File: src/rtl/piso_if.sv
// Word-in / bit-out bundle for the parallel-to-serial transmitter.
// master = upstream word source, slave = the serializer itself.
interface piso_if #(
  parameter int WIDTH = 4
);
  logic [WIDTH-1:0] din;
  logic             din_valid;
  logic             din_ready;
  logic             sout;
  logic             sout_valid;
  logic             frame_start;
  logic             busy;

  modport master (
    output din,
    output din_valid,
    input  din_ready,
    input  sout,
    input  sout_valid,
    input  frame_start,
    input  busy
  );

  modport slave (
    input  din,
    input  din_valid,
    output din_ready,
    output sout,
    output sout_valid,
    output frame_start,
    output busy
  );
endinterface

File: src/rtl/piso_tx.sv
// Parallel-in serial-out transmitter with a one-word skid register so
// consecutive words stream out with no idle bit between them.
module piso_tx #(
  parameter int WIDTH     = 4,
  parameter bit MSB_FIRST = 1'b1
) (
  input logic   clk,
  input logic   rst,
  piso_if.slave bus
);

  localparam int CW = (WIDTH > 1) ? $clog2(WIDTH) : 1;

  typedef enum logic {
    IDLE,
    SHIFT
  } state_e;

  state_e           state_q, state_d;
  logic [CW-1:0]    cnt_q, cnt_d;
  logic [WIDTH-1:0] shreg_q, shreg_d;
  logic [WIDTH-1:0] hold_q, hold_d;
  logic             hold_full_q, hold_full_d;

  logic             load_pt;
  logic             accept;
  logic [WIDTH-1:0] shifted;

  assign load_pt = (state_q == IDLE) ||
                   (cnt_q == CW'(WIDTH - 1));
  assign accept  = bus.din_valid && !hold_full_q;

  // Bits leave from the output end; zeros fill the vacated end.
  assign shifted = MSB_FIRST ?
                   {shreg_q[WIDTH-2:0], 1'b0} :
                   {1'b0, shreg_q[WIDTH-1:1]};

  always_ff @(posedge clk or posedge rst) begin
    if (rst) begin
      state_q     <= IDLE;
      cnt_q       <= '0;
      shreg_q     <= '0;
      hold_q      <= '0;
      hold_full_q <= 1'b0;
    end else begin
      state_q     <= state_d;
      cnt_q       <= cnt_d;
      shreg_q     <= shreg_d;
      hold_q      <= hold_d;
      hold_full_q <= hold_full_d;
    end
  end

  always_comb begin
    state_d     = state_q;
    cnt_d       = cnt_q;
    shreg_d     = shreg_q;
    hold_d      = hold_q;
    hold_full_d = hold_full_q;
    unique case (1'b1)
      load_pt && hold_full_q: begin
        shreg_d     = hold_q;
        cnt_d       = '0;
        state_d     = SHIFT;
        hold_full_d = accept;
        if (accept) hold_d = bus.din;
      end
      load_pt && !hold_full_q && accept: begin
        shreg_d = bus.din;
        cnt_d   = '0;
        state_d = SHIFT;
      end
      load_pt && !hold_full_q && !accept: begin
        cnt_d   = '0;
        state_d = IDLE;
      end
      !load_pt: begin
        shreg_d = shifted;
        cnt_d   = cnt_q + CW'(1);
        if (accept) begin
          hold_d      = bus.din;
          hold_full_d = 1'b1;
        end
      end
      default: ;
    endcase
  end

  assign bus.din_ready   = !hold_full_q;
  assign bus.sout_valid  = (state_q == SHIFT);
  assign bus.frame_start = (state_q == SHIFT) && (cnt_q == '0);
  assign bus.busy        = (state_q == SHIFT) || hold_full_q;
  assign bus.sout        = (state_q == SHIFT) &&
                           (MSB_FIRST ? shreg_q[WIDTH-1] : shreg_q[0]);

endmodule

File: src/flat_wrapper.sv
// flat-port wrapper written by rule: the top's interface ports become plain ports
module piso_tx_flat 
#(
  parameter int WIDTH     = 4,
  parameter bit MSB_FIRST = 1'b1
)
  (clk, rst, bus_din, bus_din_valid, bus_din_ready, bus_sout, bus_sout_valid, bus_frame_start, bus_busy);
  piso_if #(.WIDTH(WIDTH)) bus_i ();
  input logic clk;
  input logic rst;
  input wire logic [$bits(bus_i.din)-1:0] bus_din;
  input wire logic [$bits(bus_i.din_valid)-1:0] bus_din_valid;
  output wire logic [$bits(bus_i.din_ready)-1:0] bus_din_ready;
  output wire logic [$bits(bus_i.sout)-1:0] bus_sout;
  output wire logic [$bits(bus_i.sout_valid)-1:0] bus_sout_valid;
  output wire logic [$bits(bus_i.frame_start)-1:0] bus_frame_start;
  output wire logic [$bits(bus_i.busy)-1:0] bus_busy;
  assign bus_i.din = bus_din;
  assign bus_i.din_valid = bus_din_valid;
  assign bus_din_ready = bus_i.din_ready;
  assign bus_sout = bus_i.sout;
  assign bus_sout_valid = bus_i.sout_valid;
  assign bus_frame_start = bus_i.frame_start;
  assign bus_busy = bus_i.busy;
  piso_tx #(.WIDTH(WIDTH), .MSB_FIRST(MSB_FIRST)) u_core (.clk(clk), .rst(rst), .bus(bus_i));
endmodule
File: config.mk
export PLATFORM = ihp-sg13g2
export DESIGN_NAME = piso_tx_flat
export DESIGN_NICKNAME = d
export VERILOG_FILES = /design/src/rtl/piso_if.sv /design/src/rtl/piso_tx.sv /design/src/flat_wrapper.sv
export SDC_FILE = /design/constraint.sdc
export NUM_CORES = 1
export LEC_CHECK = 0
export BUFFER_PORTS_ARGS = -buffer_cell sg13g2_buf_2
export CAP_MARGIN = 20
export CORE_AREA = 18 18 81 84
export DETAILED_ROUTE_END_ITERATION = 8
export DIE_AREA = 0 0 99 102
export HOLD_SLACK_MARGIN = 0.08
export MAX_ROUTING_LAYER = Metal4
export RECOVER_POWER = 100
export SKIP_CTS_REPAIR_TIMING = 1
export SYNTH_ARGS = -nofsm -noshare
export SYNTH_HDL_FRONTEND = slang
export SYNTH_SLANG_ARGS = --single-unit
File: constraint.sdc
create_clock -name clk -period 2.15 [get_ports clk]
set_clock_uncertainty 0.1 [all_clocks]
set_input_delay 0.3225 -clock clk [delete_from_list [all_inputs] [get_ports clk]]
set_output_delay 0.3225 -clock clk [all_outputs]
set_load 0.05 [all_outputs]
==> results.txt, run 1 <==
Headroom to the max-slew limit -> 88.6%
Capturing element type of the critical path -> output port
Die outline area -> 0.0101 mm2
DRC errors left -> 0
Global route total overflow -> 0
Number of synthesized register bits -> 12
Count of maximum capacitance violations -> 0
Critical path endpoint -> bus_frame_start
Number of iterations in the first detailed-routing pass -> 3
Number of antenna violations at the first check in global routing -> 0
Vertical die dimension -> 102 um
I/O pins -> 12
Antenna diode instance count -> 0
Fraction of layout instances using a drive strength above 1 -> 16.9%
Post-layout power -> 0.828 mW
Worst voltage drop across the vdd grid -> 0.00721 V
Cell types with the largest area share after synthesis -> dfrbpq_1 59%, mux2_1 24%, nor2_1 3.6%, nand2_1 2.2%, inv_8 1.8%
Reg-to-Reg Start -> u_core.cnt_q[0]$_DFF_PP0_
Number of fillers in the final layout -> 284
Max-fanout violation count -> 0
Most common cell after layout, fill and taps aside -> mux2_1
Highest-count cells in the layout ignoring fill and taps -> 13 x mux2_1, 12 x dfrbpq_1, 9 x buf_2
Setup violation total in the final timing report -> 0
Synth Net Count -> 51
Inserted tap cell count -> 0
Power per cell area -> 740 mW/mm2
Worst r2r path cells -> 3
Worst path required time -> 1730 ps
R2r setup slk -> 1140 ps
Count of mapped cells out of synthesis -> 44
Internal -> 0.604 mW
Total net switching power -> 0.225 mW
WP data arrival -> 820 ps
Die width -> 99 um
Top cell type by total area after synthesis -> dfrbpq_1
Largest family of logic cells by synthesized area -> multiplexers
Leakage power -> 183 nW
RSZ-0062 raised after global routing -> false
Mean Syn Cell Area -> 22.7 um2
Via count of the first global-routing pass -> 412
Residual antenna-violating net count after detailed routing -> 0
GR Util All Layers -> 3.34%
Area fraction in compound gates after synthesis -> 2.36%
Relative area change from synthesis to final layout -> 12.2%
Proportion of power drawn by combinational gates -> 32.8%
Pin count of the biggest net entering global routing -> 9
Clock share of power -> 8.3%
Worst Setup Start Kind -> flip-flop
Post-Route WL -> 1500 um
Drt via density -> 5.85
Hold WC Path Type -> reg -> reg
Fraction of synthesized cell area in xor and xnor cells -> 1.45%
Number of levels in the clock H-tree -> 1
Critical path start-end classification -> reg -> out
Critical Path Start -> u_core.bus.sout_valid$_DFFE_PP0P_
Overall via count from detail_route -> 345
Proportion of netlist area held by the largest area contributor -> 58.9%
DP HPWL -> 1180 um
Biggest fanout along the worst timing path -> 6
CTS tree -> done
Total number of placement rows -> 17
Clock input transition at the sequential cells of the worst setup and hold paths -> 60 ps
Placeable core region -> 0.00401 mm2
First-pass GRT wire length -> 2460 um
Outcome -> finished, final reports clean
Number of I/O port buffers -> 11
Syn Std Cell Area -> 998 um2
Least-Margin Pin Slew -> 287 ps
Fraction of the yosys area taken by sequential cells -> 58.9%
Final Net Count -> 68
Num CTS Buffers -> 3
TritonCTS sink count -> 12
Share of the cycle needed by the critical path after routing -> 58.0%
Maximum number of buffers from clock root to sink -> 2
Count of cell types in the netlist -> 14
Worst-skew pair later-pin latency -> 170 ps
Drt initial violations -> 11
Final count of hold timing violations -> 0
Post-layout minimum cycle time -> 1250 ps
Critical register-to-register path endpoint -> u_core.hold_q[1]$_DFFE_PP0P_
Number of pins with negative max-slew slack in the final report -> 0
Warning count from the yosys run -> 1
Switching power share of the total -> 27.1%
Share of total power in sequential cells -> 58.9%
Max Fclk -> 802 MHz
Routed len/inst -> 25.4 um
Setup TNS Final -> 0 ps
Final weighted congestion of routability-driven global placement -> 0.547
Multiplexer area fraction after synthesis -> 23.6%
Root buf cell -> buf_2
Fraction of the mapped netlist area in simple logic gates -> 10.7%
Initial cell density of the core -> 24.9%
==> area by class of cell <==
class / count / area (um2) / area share (%)
Sequential cell: 12 / 588 / 52.5
Multi-Input combinational cell: 29 / 377 / 33.7
Timing Repair Buffer: 12 / 98.0 / 8.75
Inverter: 3 / 29.0 / 2.59
Clock buffer: 3 / 27.2 / 2.43
==> registers in the layout, indices dropped and copies added, names as in the netlist <==
register               flops
u_core.bus.sout_valid      1
u_core.cnt_q               2
u_core.hold_q              4
u_core.hold_full_q         1
u_core.shreg_q             4
==> Yosys cell counts <==
cell type,instances
inv_8,1
mux2_1,13
a21oi_1,1
dfrbpq_1,12
nand4_1,1
inv_1,2
nor2b_1,1
nor3_1,1
and2_1,1
a221oi_1,1
nor2_1,5
nand2_1,3
xnor2_1,1
nand2_2,1
==> per-layer routing <==
metal / wire (um) / up-vias / GRT usage, %
Metal1: - / 193 / -
Metal2: 868 / 152 / 6.21
Metal3: 630 / 0 / 3.72
Metal4: 0 / 0 / 0
Metal5: 0 / - / -
==> power groups by stage <==
stage / combinational, mW / sequential (mW) / clock, mW
after global placement: 0.282 / 0.496 / 0
after CTS: 0.284 / 0.491 / 0.0716
after floorplan: 0.222 / 0.489 / 0
after detailed placement: 0.282 / 0.496 / 0
after global routing: 0.296 / 0.496 / 0.0804
final: 0.272 / 0.488 / 0.0690
==> per-stage QoR <==
| stage | setup WS [ps] | area, um2 | util (%) | hold WS, ps | instances |
|---|---|---|---|---|---|
| finish | 903 | 1120 | 27.9 | 205 | 59 |
| global route | 800 | 1120 | 27.9 | 224 | 59 |
| CTS | 935 | 1130 | 28.2 | 219 | 59 |
| detailed placement | 1030 | 1100 | 27.6 | 198 | 56 |
| global placement | 1040 | 1100 | 27.6 | 186 | 56 |
| floorplan | 749 | 998 | - | 175 | 44 |
==> worst max-delay path, cell delays in order (launching register included) <==
cell and delay (ps):
dfrbpq_1 240, inv_1 90, nor3_1 110, buf_1 220
==> worst min path at each step <==
stage / from / end / slack, ps / depth (start not counted)
CTS: u_core.cnt_q[0]$_DFF_PP0_ / u_core.cnt_q[0]$_DFF_PP0_ / 220 / 1
global placement: u_core.cnt_q[0]$_DFF_PP0_ / u_core.cnt_q[0]$_DFF_PP0_ / 190 / 1
global route: u_core.cnt_q[0]$_DFF_PP0_ / u_core.cnt_q[0]$_DFF_PP0_ / 220 / 1
floorplan: u_core.cnt_q[0]$_DFF_PP0_ / u_core.cnt_q[0]$_DFF_PP0_ / 170 / 1
finish: u_core.cnt_q[0]$_DFF_PP0_ / u_core.cnt_q[0]$_DFF_PP0_ / 200 / 1
detailed placement: u_core.hold_q[0]$_DFFE_PP0P_ / u_core.shreg_q[0]$_DFFE_PP0P_ / 200 / 2
==> cells by family after synthesis <==
| kind of cell | count (synthesis) |
|---|---|
| buf+inv | 3 |
| xor+xnor | 1 |
| simple gates | 13 |
| compound gates | 2 |
| flops | 12 |
| mux | 13 |
Power figures use the tool's default switching activity.
==> run 2: changes to the inputs <==
- clock period: 2.15 -> 1.2 ns (I/O delays scaled with it)
==> results.txt, run 2 (synthesis gave the netlist of run 1 again) <==
Biggest fanout along the worst timing path -> 6 (unchanged)
Root buf cell -> buf_2 (unchanged)
Worst hold path cell count -> 2 (was 1)
Clock input transition at the sequential cells of the worst setup and hold paths -> 70 ps (was 60 ps)
Share of the cycle needed by the critical path after routing -> 89.3%
Worst-skew pair later-pin latency -> 170 ps (about the same)
DRC errors left -> 0 (unchanged)
Vertical die dimension -> 102 um (unchanged)
Worst Setup Start Kind -> flip-flop (unchanged)
Drt via density -> 5.83 (was 5.85)
Initial cell density of the core -> 24.9% (unchanged)
Drt initial violations -> 23 (was 11)
Die width -> 99 um (unchanged)
Pin count of the biggest net entering global routing -> 9 (unchanged)
Fraction of layout instances using a drive strength above 1 -> 20.3% (was 16.9%)
Global route total overflow -> 0 (unchanged)
Capturing element type of the critical path -> output port (unchanged)
Headroom to the max-slew limit -> 87.0% (was 88.6%)
Antenna diode instance count -> 0 (unchanged)
Highest-count cells in the layout ignoring fill and taps -> 13 x mux2_1, 12 x dfrbpq_1, 10 x buf_2 (was 13 x mux2_1, 12 x dfrbpq_1, 9 x buf_2)
Largest registers in the final layout -> u_core.hold_q x4, u_core.shreg_q x4, u_core.cnt_q x2 (unchanged)
Worst voltage drop across the vdd grid -> 0.00558 V (was 0.00721 V)
Reg-to-Reg Start -> u_core.cnt_q[0]$_DFF_PP0_ (unchanged)
WP data arrival -> 790 ps (was 820 ps)
Maximum number of buffers from clock root to sink -> 2 (unchanged)
Power per cell area -> 1330 mW/mm2 (was 740 mW/mm2)
Hold WC Path Type -> in -> reg (was reg -> reg)
Proportion of power drawn by combinational gates -> 32.9% (was 32.8%)
First-pass GRT wire length -> 2490 um (was 2460 um)
Leakage power -> 185 nW (was 183 nW)
Number of levels in the clock H-tree -> 1 (unchanged)
Max-fanout violation count -> 0 (unchanged)
Number of fillers in the final layout -> 271 (was 284)
Post-Route WL -> 1490 um (was 1500 um)
Inserted tap cell count -> 0 (unchanged)
Outcome -> finished, final reports clean (unchanged)
Setup violation total in the final timing report -> 0 (unchanged)
Worst r2r path cells -> 3 (unchanged)
Switching power share of the total -> 27.3% (was 27.1%)
Number of pins with negative max-slew slack in the final report -> 0 (unchanged)
RSZ-0062 raised after global routing -> false (unchanged)
Share of total power in sequential cells -> 58.6% (was 58.9%)
Number of antenna violations at the first check in global routing -> 0 (unchanged)
Least-Margin Pin Slew -> 327 ps (was 287 ps)
Total number of placement rows -> 17 (unchanged)
CTS tree -> done (unchanged)
Max Fclk -> 934 MHz
Critical register-to-register path endpoint -> u_core.hold_q[2]$_DFFE_PP0P_ (was u_core.hold_q[1]$_DFFE_PP0P_)
Number of iterations in the first detailed-routing pass -> 4 (was 3)
Internal -> 1.09 mW (was 0.604 mW)
Placeable core region -> 0.00401 mm2 (unchanged)
Min-Delay Startpoint -> bus_din[0] (was u_core.cnt_q[0]$_DFF_PP0_)
Worst path required time -> 920 ps (was 1730 ps)
DP HPWL -> 1180 um (about the same)
Area of all placed cells without fillers -> 0.00113 mm2 (was 0.00112 mm2)
Final weighted congestion of routability-driven global placement -> 0.547 (about the same)
Worst-case hold path end point -> u_core.hold_q[0]$_DFFE_PP0P_ (was u_core.cnt_q[0]$_DFF_PP0_)
Count of maximum capacitance violations -> 0 (unchanged)
Most common cell after layout, fill and taps aside -> mux2_1 (unchanged)
Critical path start-end classification -> reg -> out (unchanged)
Clock share of power -> 8.5% (was 8.3%)
Post-layout minimum cycle time -> 1070 ps
Setup TNS Final -> 0 ps (unchanged)
Relative area change from synthesis to final layout -> 13.1% (was 12.2%)
Via count of the first global-routing pass -> 399 (was 412)
Routed len/inst -> 25.2 um (was 25.4 um)
GR Util All Layers -> 3.24% (was 3.34%)
Placed cell areas -> 0.00111 mm2 (was 0.00110 mm2)
Total net switching power -> 0.409 mW (was 0.225 mW)
I/O pins -> 12 (unchanged)
Die outline area -> 0.0101 mm2 (unchanged)
Final Net Count -> 68 (unchanged)
Number of I/O port buffers -> 11 (unchanged)
Residual antenna-violating net count after detailed routing -> 0 (unchanged)
TritonCTS sink count -> 12 (unchanged)
Overall via count from detail_route -> 344 (was 345)
Num CTS Buffers -> 3 (unchanged)
Final count of hold timing violations -> 0 (unchanged)
R2r setup slk -> 170 ps (was 1140 ps)
[run 2: worst max path at each step]
stage,start,end,slack [ps],depth (start not counted)
floorplan,u_core.bus.sout_valid$_DFFE_PP0P_,bus_frame_start,140,2
global placement,bus_din_valid,u_core.hold_q[3]$_DFFE_PP0P_,220,3
detailed placement,bus_din_valid,u_core.hold_q[2]$_DFFE_PP0P_,200,3
CTS,u_core.bus.sout_valid$_DFFE_PP0P_,bus_frame_start,120,3
global route,u_core.bus.sout_valid$_DFFE_PP0P_,bus_frame_start,30,3
finish,u_core.bus.sout_valid$_DFFE_PP0P_,bus_frame_start,130,3
[run 2: through the flow]
stage	worst slack (ps)	utilization, %	total power [mW]	hold slack (ps)	cells
floorplan	142	-	1.28	186	44
detailed placement	198	27.8	1.40	209	56
finish	129	28.1	1.50	106	59
global placement	223	27.8	1.40	201	56
global route	28.4	28.1	1.58	88.6	59
CTS	118	28.5	1.52	105	59
[run 2: power groups by stage]
stage	Combinational [mW]	Clock (mW)	Sequential (mW)
2_1_floorplan	0.400	0	0.880
3_3_place_gp	0.509	0	0.894
3_5_place_dp	0.510	0	0.892
4_1_cts	0.512	0.130	0.882
5_1_grt	0.540	0.151	0.889
6_report	0.493	0.127	0.877
[run 2: area by class of cell]
class                      count  area (um2)  share of cell area (%)
clock buffer                   3        27.2                    2.41
inverter                       3        29.0                    2.57
multi-input combinational     29         385                    34.1
timing repair buffer          12        99.8                    8.84
sequential                    12         588                    52.1
[run 2: per-layer routing]
layer	global-route usage (%)	vias to the layer above	wire, um
Metal1	-	191	-
Metal2	6.30	153	892
Metal3	3.38	0	595
Metal4	0	0	0
Metal5	-	-	0
[run 2: worst max-delay path, stage by stage (launching register included)]
cell,delay [ps]
dfrbpq_1,250
inv_1,100
nor3_2,110
buf_2,160
==> run 3: changes to the inputs <==
==> constraint.sdc (replaced) <==
create_clock -name clk -period 1.2 [get_ports clk]
set_clock_uncertainty 0.1 [all_clocks]
set_input_delay 0.18 -clock clk [delete_from_list [all_inputs] [get_ports clk]]
set_output_delay 0.18 -clock clk [all_outputs]
set_load 0.01 [all_outputs]
==> results.txt, run 3 (synthesis gave the netlist of run 1 again) <==
Critical register-to-register path endpoint -> u_core.hold_q[3]$_DFFE_PP0P_ (was u_core.hold_q[2]$_DFFE_PP0P_)
Most common cell after layout, fill and taps aside -> mux2_1 (unchanged)
Setup violation total in the final timing report -> 0 (unchanged)
Outcome -> finished, final reports clean (unchanged)
Vertical die dimension -> 102 um (unchanged)
Drt initial violations -> 25 (was 23)
Die width -> 99 um (unchanged)
Placeable core region -> 0.00401 mm2 (unchanged)
Max-fanout violation count -> 0 (unchanged)
Worst path required time -> 1150 ps (was 920 ps)
Post-layout minimum cycle time -> 1030 ps (was 1070 ps)
Largest registers in the final layout -> u_core.hold_q x4, u_core.shreg_q x4, u_core.cnt_q x2 (unchanged)
Antenna diode instance count -> 0 (unchanged)
Worst hold path cell count -> 2 (unchanged)
Pin count of the biggest net entering global routing -> 9 (unchanged)
Worst voltage drop across the vdd grid -> 0.00658 V (was 0.00558 V)
Number of levels in the clock H-tree -> 1 (unchanged)
Relative area change from synthesis to final layout -> 12.4% (was 13.1%)
Highest-count cells in the layout ignoring fill and taps -> 13 x mux2_1, 12 x dfrbpq_1, 10 x buf_2 (unchanged)
Least-Margin Pin Slew -> 327 ps (about the same)
Reg-to-Reg Start -> u_core.cnt_q[0]$_DFF_PP0_ (unchanged)
Drt via density -> 6.08 (was 5.83)
Global route total overflow -> 0 (unchanged)
Maximum number of buffers from clock root to sink -> 2 (unchanged)
WP data arrival -> 980 ps (was 790 ps)
Max Fclk -> 974 MHz (was 934 MHz)
CTS tree -> done (unchanged)
Number of I/O port buffers -> 11 (unchanged)
Setup TNS Final -> 0 ps (unchanged)
Biggest fanout along the worst timing path -> 4 (was 6)
Via count of the first global-routing pass -> 392 (was 399)
Share of the cycle needed by the critical path after routing -> 85.6% (was 89.3%)
Initial cell density of the core -> 24.9% (unchanged)
Final core utilization -> 28.0% (was 28.1%)
Worst-case hold path end point -> u_core.hold_q[1]$_DFFE_PP0P_ (was u_core.hold_q[0]$_DFFE_PP0P_)
Residual antenna-violating net count after detailed routing -> 0 (unchanged)
Post-placement setup slack -> 187 ps (was 198 ps)
R2r setup slk -> 170 ps (about the same)
Fin Hold WS -> 104 ps (was 106 ps)
TritonCTS sink count -> 12 (unchanged)
Inserted tap cell count -> 0 (unchanged)
DRC errors left -> 0 (unchanged)
Total number of placement rows -> 17 (unchanged)
PnR worst setup slack -> 173 ps (was 129 ps)
Clock input transition at the sequential cells of the worst setup and hold paths -> 70 ps (about the same)
Final weighted congestion of routability-driven global placement -> 0.547 (about the same)
Number of fillers in the final layout -> 270 (was 271)
Worst Setup Start Kind -> flip-flop (unchanged)
Count of maximum capacitance violations -> 0 (unchanged)
Leakage power -> 186 nW (was 185 nW)
DP HPWL -> 1170 um (was 1180 um)
Routed len/inst -> 24.3 um (was 25.2 um)
Worst-skew pair later-pin latency -> 170 ps (about the same)
Power per cell area -> 1250 mW/mm2 (was 1330 mW/mm2)
Routed Metal2 length -> 801 um (was 892 um)
Number of iterations in the first detailed-routing pass -> 3 (was 4)
Final Net Count -> 68 (unchanged)
Fraction of layout instances using a drive strength above 1 -> 18.6% (was 20.3%)
Headroom to the max-slew limit -> 87.0% (about the same)
Post-Route WL -> 1440 um (was 1490 um)
Worst r2r path cells -> 3 (unchanged)
Die outline area -> 0.0101 mm2 (unchanged)
GR Util All Layers -> 3.17% (was 3.24%)
Number of antenna violations at the first check in global routing -> 0 (unchanged)
RSZ-0062 raised after global routing -> false (unchanged)
Routed wire length on Metal4 -> 0 um (unchanged)
Final count of hold timing violations -> 0 (unchanged)
Critical path start-end classification -> reg -> reg (was reg -> out)
Overall via count from detail_route -> 359 (was 344)
Post-layout power -> 1.40 mW (was 1.50 mW)
I/O pins -> 12 (unchanged)
Root buf cell -> buf_2 (unchanged)
Metal3 WL -> 635 um (was 595 um)
Num CTS Buffers -> 3 (unchanged)
Capturing element type of the critical path -> flip-flop (was output port)
Min-Delay Startpoint -> bus_din[1] (was bus_din[0])
Hold WC Path Type -> in -> reg (unchanged)
First-pass GRT wire length -> 2410 um (was 2490 um)
Number of pins with negative max-slew slack in the final report -> 0 (unchanged)
==> run 3: cell count changes in the layout (fill, tap and decap cells not counted) <==
cell	change
nor3_2	-1
nor3_1	+1
==> run 3: how the worst max path moves through the flow <==
stage	from	to	slack, ps	cells past startpoint
6_report	u_core.cnt_q[0]$_DFF_PP0_	u_core.hold_q[3]$_DFFE_PP0P_	170	3
5_1_grt	u_core.bus.sout_valid$_DFFE_PP0P_	bus_frame_start	90	3
4_1_cts	u_core.bus.sout_valid$_DFFE_PP0P_	bus_frame_start	180	3
3_5_place_dp	bus_din_valid	u_core.hold_q[0]$_DFFE_PP0P_	190	3
3_3_place_gp	bus_din_valid	u_core.hold_q[2]$_DFFE_PP0P_	230	3
2_1_floorplan	u_core.hold_full_q$_DFFE_PP0P_	u_core.hold_q[0]$_DFFE_PP0P_	310	3
==> run 3: through the flow <==
stage / instances / instance area (um2)
finish: 59 / 1120
floorplan: 44 / 998
detailed placement: 56 / 1110
global placement: 56 / 1110
global route: 59 / 1120
CTS: 59 / 1130
==> run 3: final cells by class <==
class	count	area (um2)	area share (%)
clock buffers	3	27.2	2.43
flip-flops and latches	12	588	52.4
inverters	3	29.0	2.59
multi-input cells	29	377	33.7
repair buffers	12	99.8	8.90
==> run 3: per-layer routing <==
metal	up-vias	GRT usage, %	share of wire (%)
Metal1	194	-	-
Metal3	0	3.75	44
Metal5	-	-	0
Metal4	0	0	0
Metal2	165	5.59	56
==> run 3: critical path: stages, from the launching register on <==
cell      delay [ps]
dfrbpq_1         220
nand2_1           80
nand4_1          320
mux2_1           210
==> run 3: report_power, final <==
group | switching [mW] | total [mW] | internal (mW)
Clock | 0.0774 | 0.128 | 0.0501
Sequential | 0.0798 | 0.872 | 0.792
Combinational | 0.162 | 0.403 | 0.241
Total | 0.319 | 1.40 | 1.08
